$ cat config.mk
export PLATFORM = asap7
export DESIGN_NAME = rf_wb_arbiter
export DESIGN_NICKNAME = d
export VERILOG_FILES = /design/src/rtl/rf_wb_arbiter_pkg.sv /design/src/rtl/rf_wb_arbiter_scoreboard.sv /design/src/rtl/rf_wb_arbiter.sv
export SDC_FILE = /design/constraint.sdc
export NUM_CORES = 1
export LEC_CHECK = 0
export BUFFER_PORTS_ARGS = -buffer_cell BUFx3_ASAP7_75t_R
export CORE_MARGIN = 2
export CORE_UTILIZATION = 57
export CORNER = BC
export DETAILED_ROUTE_END_ITERATION = 10
export GPL_TIMING_DRIVEN = 0
export PLACE_DENSITY = 0.88
export SLEW_MARGIN = 20
export SYNTH_ARGS = -nofsm -noshare
export SYNTH_HDL_FRONTEND = slang
export SYNTH_SLANG_ARGS = --single-unit
export TNS_END_PERCENT = 100
$ cat constraint.sdc
# times in ps, capacitances in fF
create_clock -name clk -period 620 [get_ports clk]
set_clock_uncertainty 15 [all_clocks]
set_input_delay 62 -clock clk [delete_from_list [all_inputs] [get_ports clk]]
set_output_delay 62 -clock clk [all_outputs]
set_load 3 [all_outputs]
$ cat src/rtl/rf_wb_arbiter_pkg.sv
// Shared constants and arbiter state encoding for the
// register-file writeback arbiter.
package rf_wb_arbiter_pkg;
  localparam int XLEN     = 32;
  localparam int REG_AW   = 5;
  localparam int NUM_REGS = 2 ** REG_AW;

  typedef enum logic {
    WB_LAST_ALU = 1'b0,
    WB_LAST_LSU = 1'b1
  } wb_state_e;
endpackage

$ cat src/rtl/rf_wb_arbiter_scoreboard.sv
// Pending-write scoreboard: one bit per architectural register,
// set at issue, cleared at commit, three combinational lookups.
import rf_wb_arbiter_pkg::*;

module wb_scoreboard (
  input  logic                clk,
  input  logic                rst,
  input  logic                set_en,
  input  logic [REG_AW-1:0]   set_idx,
  input  logic                clr_en,
  input  logic [REG_AW-1:0]   clr_idx,
  input  logic [REG_AW-1:0]   rs1_idx,
  input  logic [REG_AW-1:0]   rs2_idx,
  input  logic [REG_AW-1:0]   rd_idx,
  output logic                rs1_pend,
  output logic                rs2_pend,
  output logic                rd_pend,
  output logic [NUM_REGS-1:0] mask
);
  logic [NUM_REGS-1:0] pend;
  logic [NUM_REGS-1:0] pend_nxt;

  // set applied after clear: a newer writer outranks the retiring one
  always_comb begin
    pend_nxt = pend;
    if (clr_en) pend_nxt[clr_idx] = 1'b0;
    if (set_en) pend_nxt[set_idx] = 1'b1;
    pend_nxt[0] = 1'b0;
  end

  always_ff @(posedge clk) begin
    if (rst) pend <= '0;
    else     pend <= pend_nxt;
  end

  assign rs1_pend = pend[rs1_idx];
  assign rs2_pend = pend[rs2_idx];
  assign rd_pend  = pend[rd_idx];
  assign mask     = pend;
endmodule

$ cat src/rtl/rf_wb_arbiter.sv
// Round-robin arbiter for the single register-file write port
// plus RAW/WAW issue stall from the pending scoreboard.
import rf_wb_arbiter_pkg::*;

module rf_wb_arbiter (
  input  logic                clk,
  input  logic                rst,
  input  logic                halt,
  input  logic                alu_wb_valid,
  output logic                alu_wb_ready,
  input  logic [REG_AW-1:0]   alu_wb_rd,
  input  logic [XLEN-1:0]     alu_wb_data,
  input  logic                lsu_wb_valid,
  output logic                lsu_wb_ready,
  input  logic [REG_AW-1:0]   lsu_wb_rd,
  input  logic [XLEN-1:0]     lsu_wb_data,
  input  logic                issue_valid,
  input  logic [REG_AW-1:0]   issue_rd,
  input  logic [REG_AW-1:0]   issue_rs1,
  input  logic [REG_AW-1:0]   issue_rs2,
  output logic                issue_stall,
  output logic                rf_we,
  output logic [REG_AW-1:0]   rf_waddr,
  output logic [XLEN-1:0]     rf_wdata,
  output logic [NUM_REGS-1:0] pending_mask
);
  wb_state_e state;
  logic      alu_gnt;
  logic      lsu_gnt;
  logic      rs1_pend;
  logic      rs2_pend;
  logic      rd_pend;
  logic      set_en;

  assign alu_gnt = !halt && alu_wb_valid &&
                   (!lsu_wb_valid || state == WB_LAST_LSU);
  assign lsu_gnt = !halt && lsu_wb_valid &&
                   (!alu_wb_valid || state == WB_LAST_ALU);

  assign alu_wb_ready = alu_gnt;
  assign lsu_wb_ready = lsu_gnt;

  assign issue_stall = halt ||
    (issue_valid && (rs1_pend || rs2_pend || rd_pend));
  assign set_en = issue_valid && !issue_stall &&
                  (issue_rd != '0);

  always_ff @(posedge clk) begin
    if (rst) begin
      state    <= WB_LAST_LSU;
      rf_we    <= 1'b0;
      rf_waddr <= '0;
      rf_wdata <= '0;
    end else begin
      rf_we <= 1'b0;
      unique case (1'b1)
        alu_gnt: begin
          state    <= WB_LAST_ALU;
          rf_we    <= (alu_wb_rd != '0);
          rf_waddr <= alu_wb_rd;
          rf_wdata <= alu_wb_data;
        end
        lsu_gnt: begin
          state    <= WB_LAST_LSU;
          rf_we    <= (lsu_wb_rd != '0);
          rf_waddr <= lsu_wb_rd;
          rf_wdata <= lsu_wb_data;
        end
        default: ;
      endcase
    end
  end

  wb_scoreboard u_sb (
    .clk      (clk),
    .rst      (rst),
    .set_en   (set_en),
    .set_idx  (issue_rd),
    .clr_en   (rf_we),
    .clr_idx  (rf_waddr),
    .rs1_idx  (issue_rs1),
    .rs2_idx  (issue_rs2),
    .rd_idx   (issue_rd),
    .rs1_pend (rs1_pend),
    .rs2_pend (rs2_pend),
    .rd_pend  (rd_pend),
    .mask     (pending_mask)
  );
endmodule

==> metrics.md, run 1 <==
| Metric | Value |
|---|---|
| Die H | `15.0 um` |
| H-tree levels | `3` |
| Crit Reg-Reg Startpoint | `u_sb.mask[25]` |
| Non-filler instance count after layout | `875` |
| Reg2reg end | `u_sb.mask[27]` |
| ANT cells | `0` |
| Min cycle time layout | `362 ps` |
| CP dominant cell by count | `NOR2x1` |
| Post-Route WL | `1.94 mm` |
| Slew Limit Fails | `0` |
| Worst Tran Pin Value | `56.3 ps` |
| Synth area leaders | `DFFHQNx1, AO21x1, OA211x2, NAND2x1, AND2x2` |
| Vias per cell | `7.22` |
| CTS buffer count | `9` |
| CTS max path bufs | `2` |
| Status | `finished clean` |
| Synth Area per Inst | `0.112 um^2` |
| Multi-input logic area | `40.9 um^2` |
| Hold WC Path Type | `input port to flip-flop` |
| Cells after Synth | `621` |
| I/O Pins | `168` |
| Clock-pin transition on the worst setup and hold timing paths | `16 ps` |
| Mapped cell area | `69.6 um^2` |
| Peak supply drop | `1950 uV` |
| Worst R2R Path Depth | `8` |
| Worst-path cell chain | `NOR2x1 -> AO21x1 -> AO32x1 -> OR5x1 -> OR4x1 -> NOR2x1 -> OAI21x1 -> BUFx3` |
| GR Overflow Total | `0` |
| CP required | `543 ps` |
| Area growth syn-to-layout | `26.3%` |
| Worst path bufs/invs | `1` |
| Setup CP Type | `flip-flop to output pin` |
| Drt first pass iters | `4` |
| Largest fanout on the critical path | `9` |
| Leading area contributor after synthesis | `DFFHQNx1` |
| Share of cells above drive strength 1 | `0.435` |
| FP Rows | `40` |
| Global Route Usage Sum | `0.102` |
| CP delay by family, top | `simple AND/OR/NAND/NOR gates` |
| Top FF cell, synth | `DFFHQNx1` |
| CP max stage delay | `55 ps` |
| FF+latch area | `20.4 um^2` |
| Most frequent cells after synthesis | `INVx1, AO21x1, NAND2x1` |
| Seq/Total Area, Yosys | `0.293` |
| Pleak | `58.3 nW` |
| Chip Width | `15.0 um` |
| Synth top area share | `0.293` |
| CP startpoint kind | `flip-flop` |
| Clock root cell | `BUFx4` |
| Largest net degree at the start of global routing | `12` |
| R2R Setup Slk | `344 ps` |
| Synthesized Nets | `716` |
| Asr flop ratio synth | `0` |
| Setup bufs post-CTS | `0` |
| Full die area | `226 um^2` |
| First-pass GRT wire length | `3.06 mm` |
| Hold_buf cts | `0` |
| Yosys Warn Count | `1` |
| Max-slew headroom | `0.824` |
| # fillers | `639` |
| CTS sink count | `70` |
| Worst path slowest cell | `DFFHQNx1` |
| Via count | `6316` |
| DRC | `0` |
| Worst hold path stage count | `3` |
| HPWL after detailed placement | `1.65 mm` |
| Placed insts | `859` |
| PwrDens | `5110 nW/um^2` |
| Routability congestion estimate | `0.600` |
| CTS tree | `done` |
| Final net count | `885` |
| Vias in the first global route | `5998` |
| Most common cell in the netlist | `INVx1` |
| Initial Util | `0.588` |
| WL/cell | `2.21 um` |
| Worst hold start | `rst` |
| Clock latency on the worst-skew pair | `47 ps` |
| Max-Cap Viols | `0` |
| WHS Endpoint | `rf_we` |
| RSZ-0062 raised after global routing | `no` |
| DRT antenna net count | `0` |
| Yosys reg bits | `70` |
| Core ar. | `118 um^2` |
| Setup violators final | `0` |
| CP arrival | `285 ps` |
| Final hold viol count | `0` |
| Period Utilization, post-route | `0.584` |
| Final hold slack | `24.8 ps` |
| Endpoint kind of the worst setup timing path | `output pin` |
| Fin Setup TNS | `0 ps` |
| Buffers on Ports | `158` |
| Post-CTS sizing | `0` |
| Max Fclk | `2760 MHz` |
| 1st-iter DRT viols | `162` |
| Netlist cell types | `31` |
area by class of cell:
type / instances / share of cell area
Sequential cell: 70 / 0.232
Tie cell: 1 / 0.000498
Tap cell: 80 / 0.0266
Buffer: 48 / 0.0478
Multi-Input combinational cell: 411 / 0.466
Clock buffer: 15 / 0.0232
Inverter: 91 / 0.0453
Clock inverter: 1 / 0.000830
Timing Repair Buffer: 158 / 0.157
through the flow:
stage / cell area, um^2 / setup WS (ps) / total power [W] / util
final: 87.8 / 258 / 0.000448 / 0.742
after global routing: 87.8 / 248 / 0.000459 / 0.742
after CTS: 87.8 / 259 / 0.000448 / 0.742
after global placement: 85.7 / 269 / 0.000308 / 0.724
after floorplan: 69.6 / 302 / 0.000270 / -
after detailed placement: 85.7 / 267 / 0.000309 / 0.724
placed cells by master (no fill, tap or decap), types with 12 or more instances in the layout:
| master | n |
|---|---|
| BUFx3 | 167 |
| INVx1 | 91 |
| AO21x1 | 87 |
| NAND2x1 | 73 |
| DFFHQNx1 | 70 |
| OA211x2 | 62 |
| AND2x2 | 49 |
| BUFx2 | 35 |
| AND3x1 | 29 |
| NOR2x1 | 25 |
| OAI22x1 | 23 |
| OR4x1 | 12 |
per-layer routing:
metal  global-route usage  routed length, um  vias to the layer above
M4                 0.0719                320                       93
M3                  0.193                868                      532
M7                0.00101                  1                        -
M5                 0.0331                 94                        4
M2                  0.203                653                     3207
M6                      0                  0                        2
M1                      -                  -                     2478
power by group:
part	internal [W]	switching, W
logic	0.0000602	0.0000575
clock network	0.0000845	0.0000603
registers	0.000179	0.00000668
logic make-up (layout without fill, tap and decap cells):
| logic type | count (synthesis) | in the layout | synth area share |
|---|---|---|---|
| AO/OA/AOI/OAI | 203 | 203 | 0.320 |
| AND/OR/NAND/NOR | 208 | 208 | 0.269 |
| buffers and inverters | 139 | 313 | 0.118 |
| other | 1 | 1 | 0.000629 |
| flip-flops | 70 | 70 | 0.293 |
worst register-to-register path: cells and delay by family, from the launching register on:
family                 cells  stage delay [ps]
buffers and inverters      1               18
AND/OR/NAND/NOR            4              126
flip-flops                 1               55
AO/OA/AOI/OAI              3               49
sequential cells by signal, summed over array words and instances, names as in the netlist:
register	count
rf_waddr	5
state	1
rf_we	1
rf_wdata	32
u_sb.mask	31
worst max path at each step:
stage / start / end / slack (ps) / cells past startpoint
after floorplan: issue_rd[1] / issue_stall / 302 / 9
after global placement: issue_rs2[0] / issue_stall / 269 / 10
after detailed placement: issue_rs2[0] / issue_stall / 267 / 10
after CTS: u_sb.mask[6] / issue_stall / 259 / 8
after global routing: u_sb.mask[6] / issue_stall / 248 / 8
final: u_sb.mask[25] / issue_stall / 258 / 8
(Power assumes the default switching activity.)
==> inputs of run 2 (changes only) <==
--- a/config.mk
+++ b/config.mk
@@ -7,11 +7,11 @@
 export LEC_CHECK = 0
 export BUFFER_PORTS_ARGS = -buffer_cell BUFx3_ASAP7_75t_R
 export CORE_MARGIN = 2
-export CORE_UTILIZATION = 57
+export CORE_UTILIZATION = 53
 export CORNER = BC
 export DETAILED_ROUTE_END_ITERATION = 10
 export GPL_TIMING_DRIVEN = 0
-export PLACE_DENSITY = 0.88
+export PLACE_DENSITY = 0.82
 export SLEW_MARGIN = 20
 export SYNTH_ARGS = -nofsm -noshare
 export SYNTH_HDL_FRONTEND = slang
==> constraint.sdc (replaced) <==
# times in ps, capacitances in fF
create_clock -name clk -period 370 [get_ports clk]
set_clock_uncertainty 15 [all_clocks]
set_input_delay 37 -clock clk [delete_from_list [all_inputs] [get_ports clk]]
set_output_delay 37 -clock clk [all_outputs]
set_load 3 [all_outputs]
==> run 2 against run 1 <==
Effect of this change: final cell count increased by 0.34%; combinational power grew 68%; setup slack lost 230 ps; critical endpoint unchanged; largest power group unchanged; highest routed layer is now M5.
==> metrics.md, run 2 (synthesized netlist as in run 1, its figures left out) <==
| Metric | Value |
|---|---|
| Status | `finished clean (unchanged)` |
| Drt first pass iters | `4 (unchanged)` |
| Design area | `87.8 um^2 (about the same)` |
| 1st-iter DRT viols | `253 (was 162)` |
| Peak supply drop | `3090 uV (was 1950 uV)` |
| Buffers on Ports | `158 (unchanged)` |
| PwrDens | `8380 nW/um^2 (was 5110 nW/um^2)` |
| FP Rows | `41 (was 40)` |
| H-tree levels | `3 (unchanged)` |
| Vias in the first global route | `5920 (was 5998)` |
| Worst Tran Pin Value | `56.6 ps (was 56.3 ps)` |
| Final hold slack | `3.48 ps (was 24.8 ps)` |
| DRT antenna net count | `0 (unchanged)` |
| CTS sink count | `70 (unchanged)` |
| Largest net degree at the start of global routing | `13 (was 12)` |
| Post-CTS sizing | `0 (unchanged)` |
| WL/cell | `2.26 um (was 2.21 um)` |
| Area post-placement | `85.8 um^2 (was 85.7 um^2)` |
| Clock root cell | `BUFx4 (unchanged)` |
| CP required | `318 ps (was 543 ps)` |
| DRC | `0 (unchanged)` |
| I/O Pins | `168 (unchanged)` |
| RSZ-0062 raised after global routing | `no (unchanged)` |
| CTS tree | `done (unchanged)` |
| Largest Register | `rf_wdata (unchanged)` |
| Routability congestion estimate | `0.588 (was 0.600)` |
| CTS max path bufs | `2 (unchanged)` |
| Final net count | `886 (was 885)` |
| CP arrival | `286 ps (was 285 ps)` |
| Fin Setup TNS | `0 ps (unchanged)` |
| Area growth syn-to-layout | `26.2% (was 26.3%)` |
| Max-Cap Viols | `0 (unchanged)` |
| Initial Util | `0.552 (was 0.588)` |
| Clock-pin transition on the worst setup and hold timing paths | `18 ps (was 16 ps)` |
| Pleak | `58.2 nW (was 58.3 nW)` |
| # fillers | `714 (was 639)` |
| Setup bufs post-CTS | `0 (unchanged)` |
| Max Fclk | `2960 MHz` |
| Largest register FFs | `32 (unchanged)` |
| ANT cells | `0 (unchanged)` |
| Clock latency on the worst-skew pair | `47 ps (about the same)` |
| Most frequent cells in the layout | `BUFx3, INVx1, AO21x1 (unchanged)` |
| Period Utilization, post-route | `0.914` |
| Slew Limit Fails | `0 (unchanged)` |
| First-pass GRT wire length | `3.11 mm (was 3.06 mm)` |
| Hold WC Path Type | `input port to flip-flop (unchanged)` |
| GR Overflow Total | `0 (unchanged)` |
| CTS buffer count | `9 (unchanged)` |
| Die H | `15.5 um (was 15.0 um)` |
| Share of cells above drive strength 1 | `0.436 (was 0.435)` |
| Setup CP Type | `flip-flop to output pin (unchanged)` |
| Core ar. | `126 um^2 (was 118 um^2)` |
| Min cycle time layout | `338 ps` |
| Chip Width | `15.5 um (was 15.0 um)` |
| Vias per cell | `7.08 (was 7.22)` |
| Global Route Usage Sum | `0.0986 (was 0.102)` |
| Endpoint kind of the worst setup timing path | `output pin (unchanged)` |
| Most common cell after layout, fill and taps aside | `BUFx3 (unchanged)` |
| Setup violators final | `0 (unchanged)` |
| Largest fanout on the critical path | `9 (unchanged)` |
| Final hold viol count | `0 (unchanged)` |
| HPWL after detailed placement | `1.69 mm (was 1.65 mm)` |
| Via count | `6213 (was 6316)` |
| CP startpoint kind | `flip-flop (unchanged)` |
| Full die area | `239 um^2 (was 226 um^2)` |
| Max-slew headroom | `0.823 (was 0.824)` |
| Post-Route WL | `1.99 mm (was 1.94 mm)` |
-- run 2: worst paths after layout --
path | from | end | slack (ps) | cells after the start
max | u_sb.mask[6] | issue_stall | 32 | 8
min | lsu_wb_valid | state | 3 | 3
min reg2reg | u_sb.mask[11] | u_sb.mask[11] | 31 | 2
max reg2reg | u_sb.mask[6] | u_sb.mask[11] | 91 | 8
-- run 2: cell type report --
type / instances / area [um^2] / share of cell area
multi-input combinational: 411 / 40.9 / 0.466
tie: 1 / 0.0437 / 0.000498
inverter: 91 / 3.98 / 0.0453
clock inverter: 3 / 0.262 / 0.00299
sequential: 70 / 20.4 / 0.232
tap: 82 / 2.39 / 0.0272
buffer: 48 / 4.20 / 0.0478
timing repair buffer: 159 / 13.9 / 0.158
clock buffer: 13 / 1.71 / 0.0194
-- run 2: report_power, final --
group / switching (W) / total (W) / internal (W)
combinational: 0.0000968 / 0.000198 / 0.000101
clock: 0.000108 / 0.000227 / 0.000119
sequential: 0.0000112 / 0.000311 / 0.000300
total: 0.000216 / 0.000736 / 0.000520
-- run 2: layer usage --
layer	global-route usage	vias up	routed length [um]
M1	-	2480	-
M2	0.193	3174	678
M3	0.192	476	914
M4	0.0699	83	317
M5	0.0292	0	77
M6	0	0	0
M7	0	-	0
-- run 2: critical path: stages, from the launching register on --
cell and delay [ps]:
DFFHQNx1 55, INVx1 14, AO21x1 18, AO32x1 21
OR5x1 33, OR4x1 38, NOR2x1 29, OAI21x1 11
BUFx3 17
-- run 2: per-stage QoR --
| stage | util | std cells | power (W) | worst slack, ps |
|---|---|---|---|---|
| 6_report | 0.696 | 878 | 0.000736 | 31.6 |
| 5_1_grt | 0.696 | 878 | 0.000755 | 24.1 |
| 4_1_cts | 0.696 | 878 | 0.000738 | 32.3 |
| 3_5_place_dp | 0.680 | 861 | 0.000519 | 67.0 |
| 3_3_place_gp | 0.680 | 861 | 0.000517 | 68.7 |
| 2_1_floorplan | - | 621 | 0.000452 | 102 |
-- run 2: what timing repair did --
| action | in CTS | in global routing |
|---|---|---|
| endpoints found under the setup margin | 0 | 0 |
| hold buffers | 1 | 0 |
| endpoints found under the hold margin | 1 | 0 |
==> inputs of run 3 (changes only) <==
--- a/config.mk
+++ b/config.mk
@@ -6,12 +6,13 @@
 export NUM_CORES = 1
 export LEC_CHECK = 0
 export BUFFER_PORTS_ARGS = -buffer_cell BUFx3_ASAP7_75t_R
-export CORE_MARGIN = 2
+export CORE_MARGIN = 1
 export CORE_UTILIZATION = 53
 export CORNER = BC
 export DETAILED_ROUTE_END_ITERATION = 10
 export GPL_TIMING_DRIVEN = 0
-export PLACE_DENSITY = 0.82
+export PLACE_DENSITY_LB_ADDON = 0.05
+export SKIP_LAST_GASP = 1
 export SLEW_MARGIN = 20
 export SYNTH_ARGS = -nofsm -noshare
 export SYNTH_HDL_FRONTEND = slang
==> run 3 against run 2 <==
Effect of this change: hold slack improved by 1.3 ps; setup slack improved by 3.4 ps; final cell count is 0.11% higher.
==> metrics.md, run 3 (synthesized netlist as in run 1, its figures left out) <==
| Metric | Value |
|---|---|
| Status | `finished clean (unchanged)` |
| Core ar. | `129 um^2 (was 126 um^2)` |
| Full die area | `181 um^2 (was 239 um^2)` |
| M2 Wirelength | `593 um (was 678 um)` |
| Routability congestion estimate | `0.578 (was 0.588)` |
| Max Fclk | `2990 MHz (was 2960 MHz)` |
| Vias in the first global route | `6152 (was 5920)` |
| WHS Endpoint | `state (unchanged)` |
| CP startpoint kind | `flip-flop (unchanged)` |
| Clock root cell | `BUFx4 (unchanged)` |
| First-pass GRT wire length | `2.86 mm (was 3.11 mm)` |
| DR WL M3 | `905 um (was 914 um)` |
| CTS buffer count | `9 (unchanged)` |
| WL/cell | `2.08 um (was 2.26 um)` |
| Pleak | `58.6 nW (was 58.2 nW)` |
| Clock latency on the worst-skew pair | `46 ps (was 47 ps)` |
| Clock-pin transition on the worst setup and hold timing paths | `17 ps (was 18 ps)` |
| Fin Setup TNS | `0 ps (unchanged)` |
| Via count | `6300 (was 6213)` |
| Endpoint kind of the worst setup timing path | `output pin (unchanged)` |
| Largest register FFs | `32 (unchanged)` |
| Largest Register | `rf_wdata (unchanged)` |
| Setup violators final | `0 (unchanged)` |
| Worst path bufs/invs | `2 (unchanged)` |
| Most frequent cells in the layout | `BUFx3, INVx1, AO21x1 (unchanged)` |
| Chip Width | `13.5 um (was 15.5 um)` |
| CP arrival | `283 ps (was 286 ps)` |
| WL M4 | `232 um (was 317 um)` |
| Slew Limit Fails | `0 (unchanged)` |
| Period Utilization, post-route | `0.905 (was 0.914)` |
| Top Metal Used | `M5 (unchanged)` |
| Most common cell after layout, fill and taps aside | `BUFx3 (unchanged)` |
| Placed insts | `863 (was 861)` |
| Final hold viol count | `0 (unchanged)` |
| CP delay by family, top | `simple AND/OR/NAND/NOR gates (unchanged)` |
| HPWL after detailed placement | `1.53 mm (was 1.69 mm)` |
| Setup CP Type | `flip-flop to output pin (unchanged)` |
| Peak supply drop | `3270 uV (was 3090 uV)` |
| H-tree levels | `3 (unchanged)` |
| Die H | `13.5 um (was 15.5 um)` |
| CP required | `318 ps (about the same)` |
| Largest net degree at the start of global routing | `12 (was 13)` |
| Min cycle time layout | `335 ps (was 338 ps)` |
| Worst R2R Path Depth | `8 (unchanged)` |
| Worst hold start | `lsu_wb_valid (unchanged)` |
| Crit. path cell count | `8 (unchanged)` |
| Max-slew headroom | `0.825 (was 0.823)` |
| Hold WC Path Type | `input port to flip-flop (unchanged)` |
| FP Rows | `42 (was 41)` |
| Buffers on Ports | `158 (unchanged)` |
| Post-Route WL | `1.83 mm (was 1.99 mm)` |
| Vias per cell | `7.17 (was 7.08)` |
| Drt first pass iters | `4 (unchanged)` |
| DRT antenna net count | `0 (unchanged)` |
| I/O Pins | `168 (unchanged)` |
| Crit Reg-Reg Startpoint | `u_sb.mask[6] (unchanged)` |
| CP max stage delay | `52 ps (was 55 ps)` |
| RSZ-0062 raised after global routing | `no (unchanged)` |
| Max-Cap Viols | `0 (unchanged)` |
| Initial Util | `0.538 (was 0.552)` |
| Power Total | `0.000771 W (was 0.000736 W)` |
| Worst Tran Pin Value | `55.9 ps (was 56.6 ps)` |
| Area growth syn-to-layout | `26.8% (was 26.2%)` |
| Crit path launch | `u_sb.mask[6] (unchanged)` |
| Reg2reg end | `u_sb.mask[11] (unchanged)` |
| CTS max path bufs | `2 (unchanged)` |
| # fillers | `736 (was 714)` |
| Final net count | `886 (unchanged)` |
| Worst hold path stage count | `3 (unchanged)` |
| GR Overflow Total | `0 (unchanged)` |
| Setup bufs post-CTS | `0 (unchanged)` |
| CTS tree | `done (unchanged)` |
| Worst path slowest cell | `DFFHQNx1 (unchanged)` |
| Non-filler instance count after layout | `879 (was 878)` |
| PwrDens | `8740 nW/um^2 (was 8380 nW/um^2)` |
| 1st-iter DRT viols | `85 (was 253)` |
| Largest fanout on the critical path | `9 (unchanged)` |
| Share of cells above drive strength 1 | `0.435 (was 0.436)` |
| R2R Setup Slk | `92 ps (was 91 ps)` |
| CTS sink count | `70 (unchanged)` |
| Global Route Usage Sum | `0.124 (was 0.0986)` |
| DRC | `0 (unchanged)` |
| Worst-path cell chain | `INVx1 -> AO21x1 -> AO32x1 -> OR5x1 -> OR4x1 -> NOR2x1 -> OAI21x1 -> BUFx3 (unchanged)` |
| ANT cells | `0 (unchanged)` |
-- run 3: final cells by class --
type	count	area, um^2	share of cell area
multi-input combinational	411	40.9	0.464
timing repair buffer	159	13.9	0.158
tie	1	0.0437	0.000496
inverter	91	3.98	0.0451
tap	84	2.45	0.0278
buffer	48	4.20	0.0476
clock buffer	15	2.29	0.0260
sequential	70	20.4	0.231
-- run 3: what timing repair did --
item | in CTS | in global routing
hold buffers | 1 | 0
hold endpoints to repair | 1 | 0
gates resized for setup | 0 | 0
-- run 3: how the worst max path moves through the flow --
stage              endpoint
2_1_floorplan  u_sb.mask[3]
5_1_grt         issue_stall
6_report        issue_stall
4_1_cts         issue_stall
3_3_place_gp    issue_stall
3_5_place_dp    issue_stall
-- run 3: worst min-delay path: cells and delay by family --
family | cells | cell delay (ps)
AOI/OAI and AO/OA | 2 | 29
buffers and inverters | 1 | 11
-- run 3: stage by stage --
stage | util | area, um^2 | setup slack [ps] | hold slack, ps
after floorplan | - | 69.6 | 102 | 27.8
after global placement | 0.664 | 85.8 | 68.1 | 29.1
after detailed placement | 0.664 | 85.8 | 68.0 | 30.8
after CTS | 0.683 | 88.2 | 36.9 | 3.44
after global routing | 0.683 | 88.2 | 24.7 | 2.05
final | 0.683 | 88.2 | 35.0 | 4.74
-- run 3: metal layers --
metal  track usage  vias up
M7               0        -
M6               0        0
M5          0.0466        0
M4          0.0606      100
M3           0.263      481
M2           0.233     3240
M1               -     2479
-- run 3: power by group --
group          total, W  internal [W]  switching, W
clock          0.000262      0.000161      0.000101
combinational  0.000197      0.000101     0.0000962
sequential     0.000312      0.000300     0.0000111
total          0.000771      0.000562      0.000208
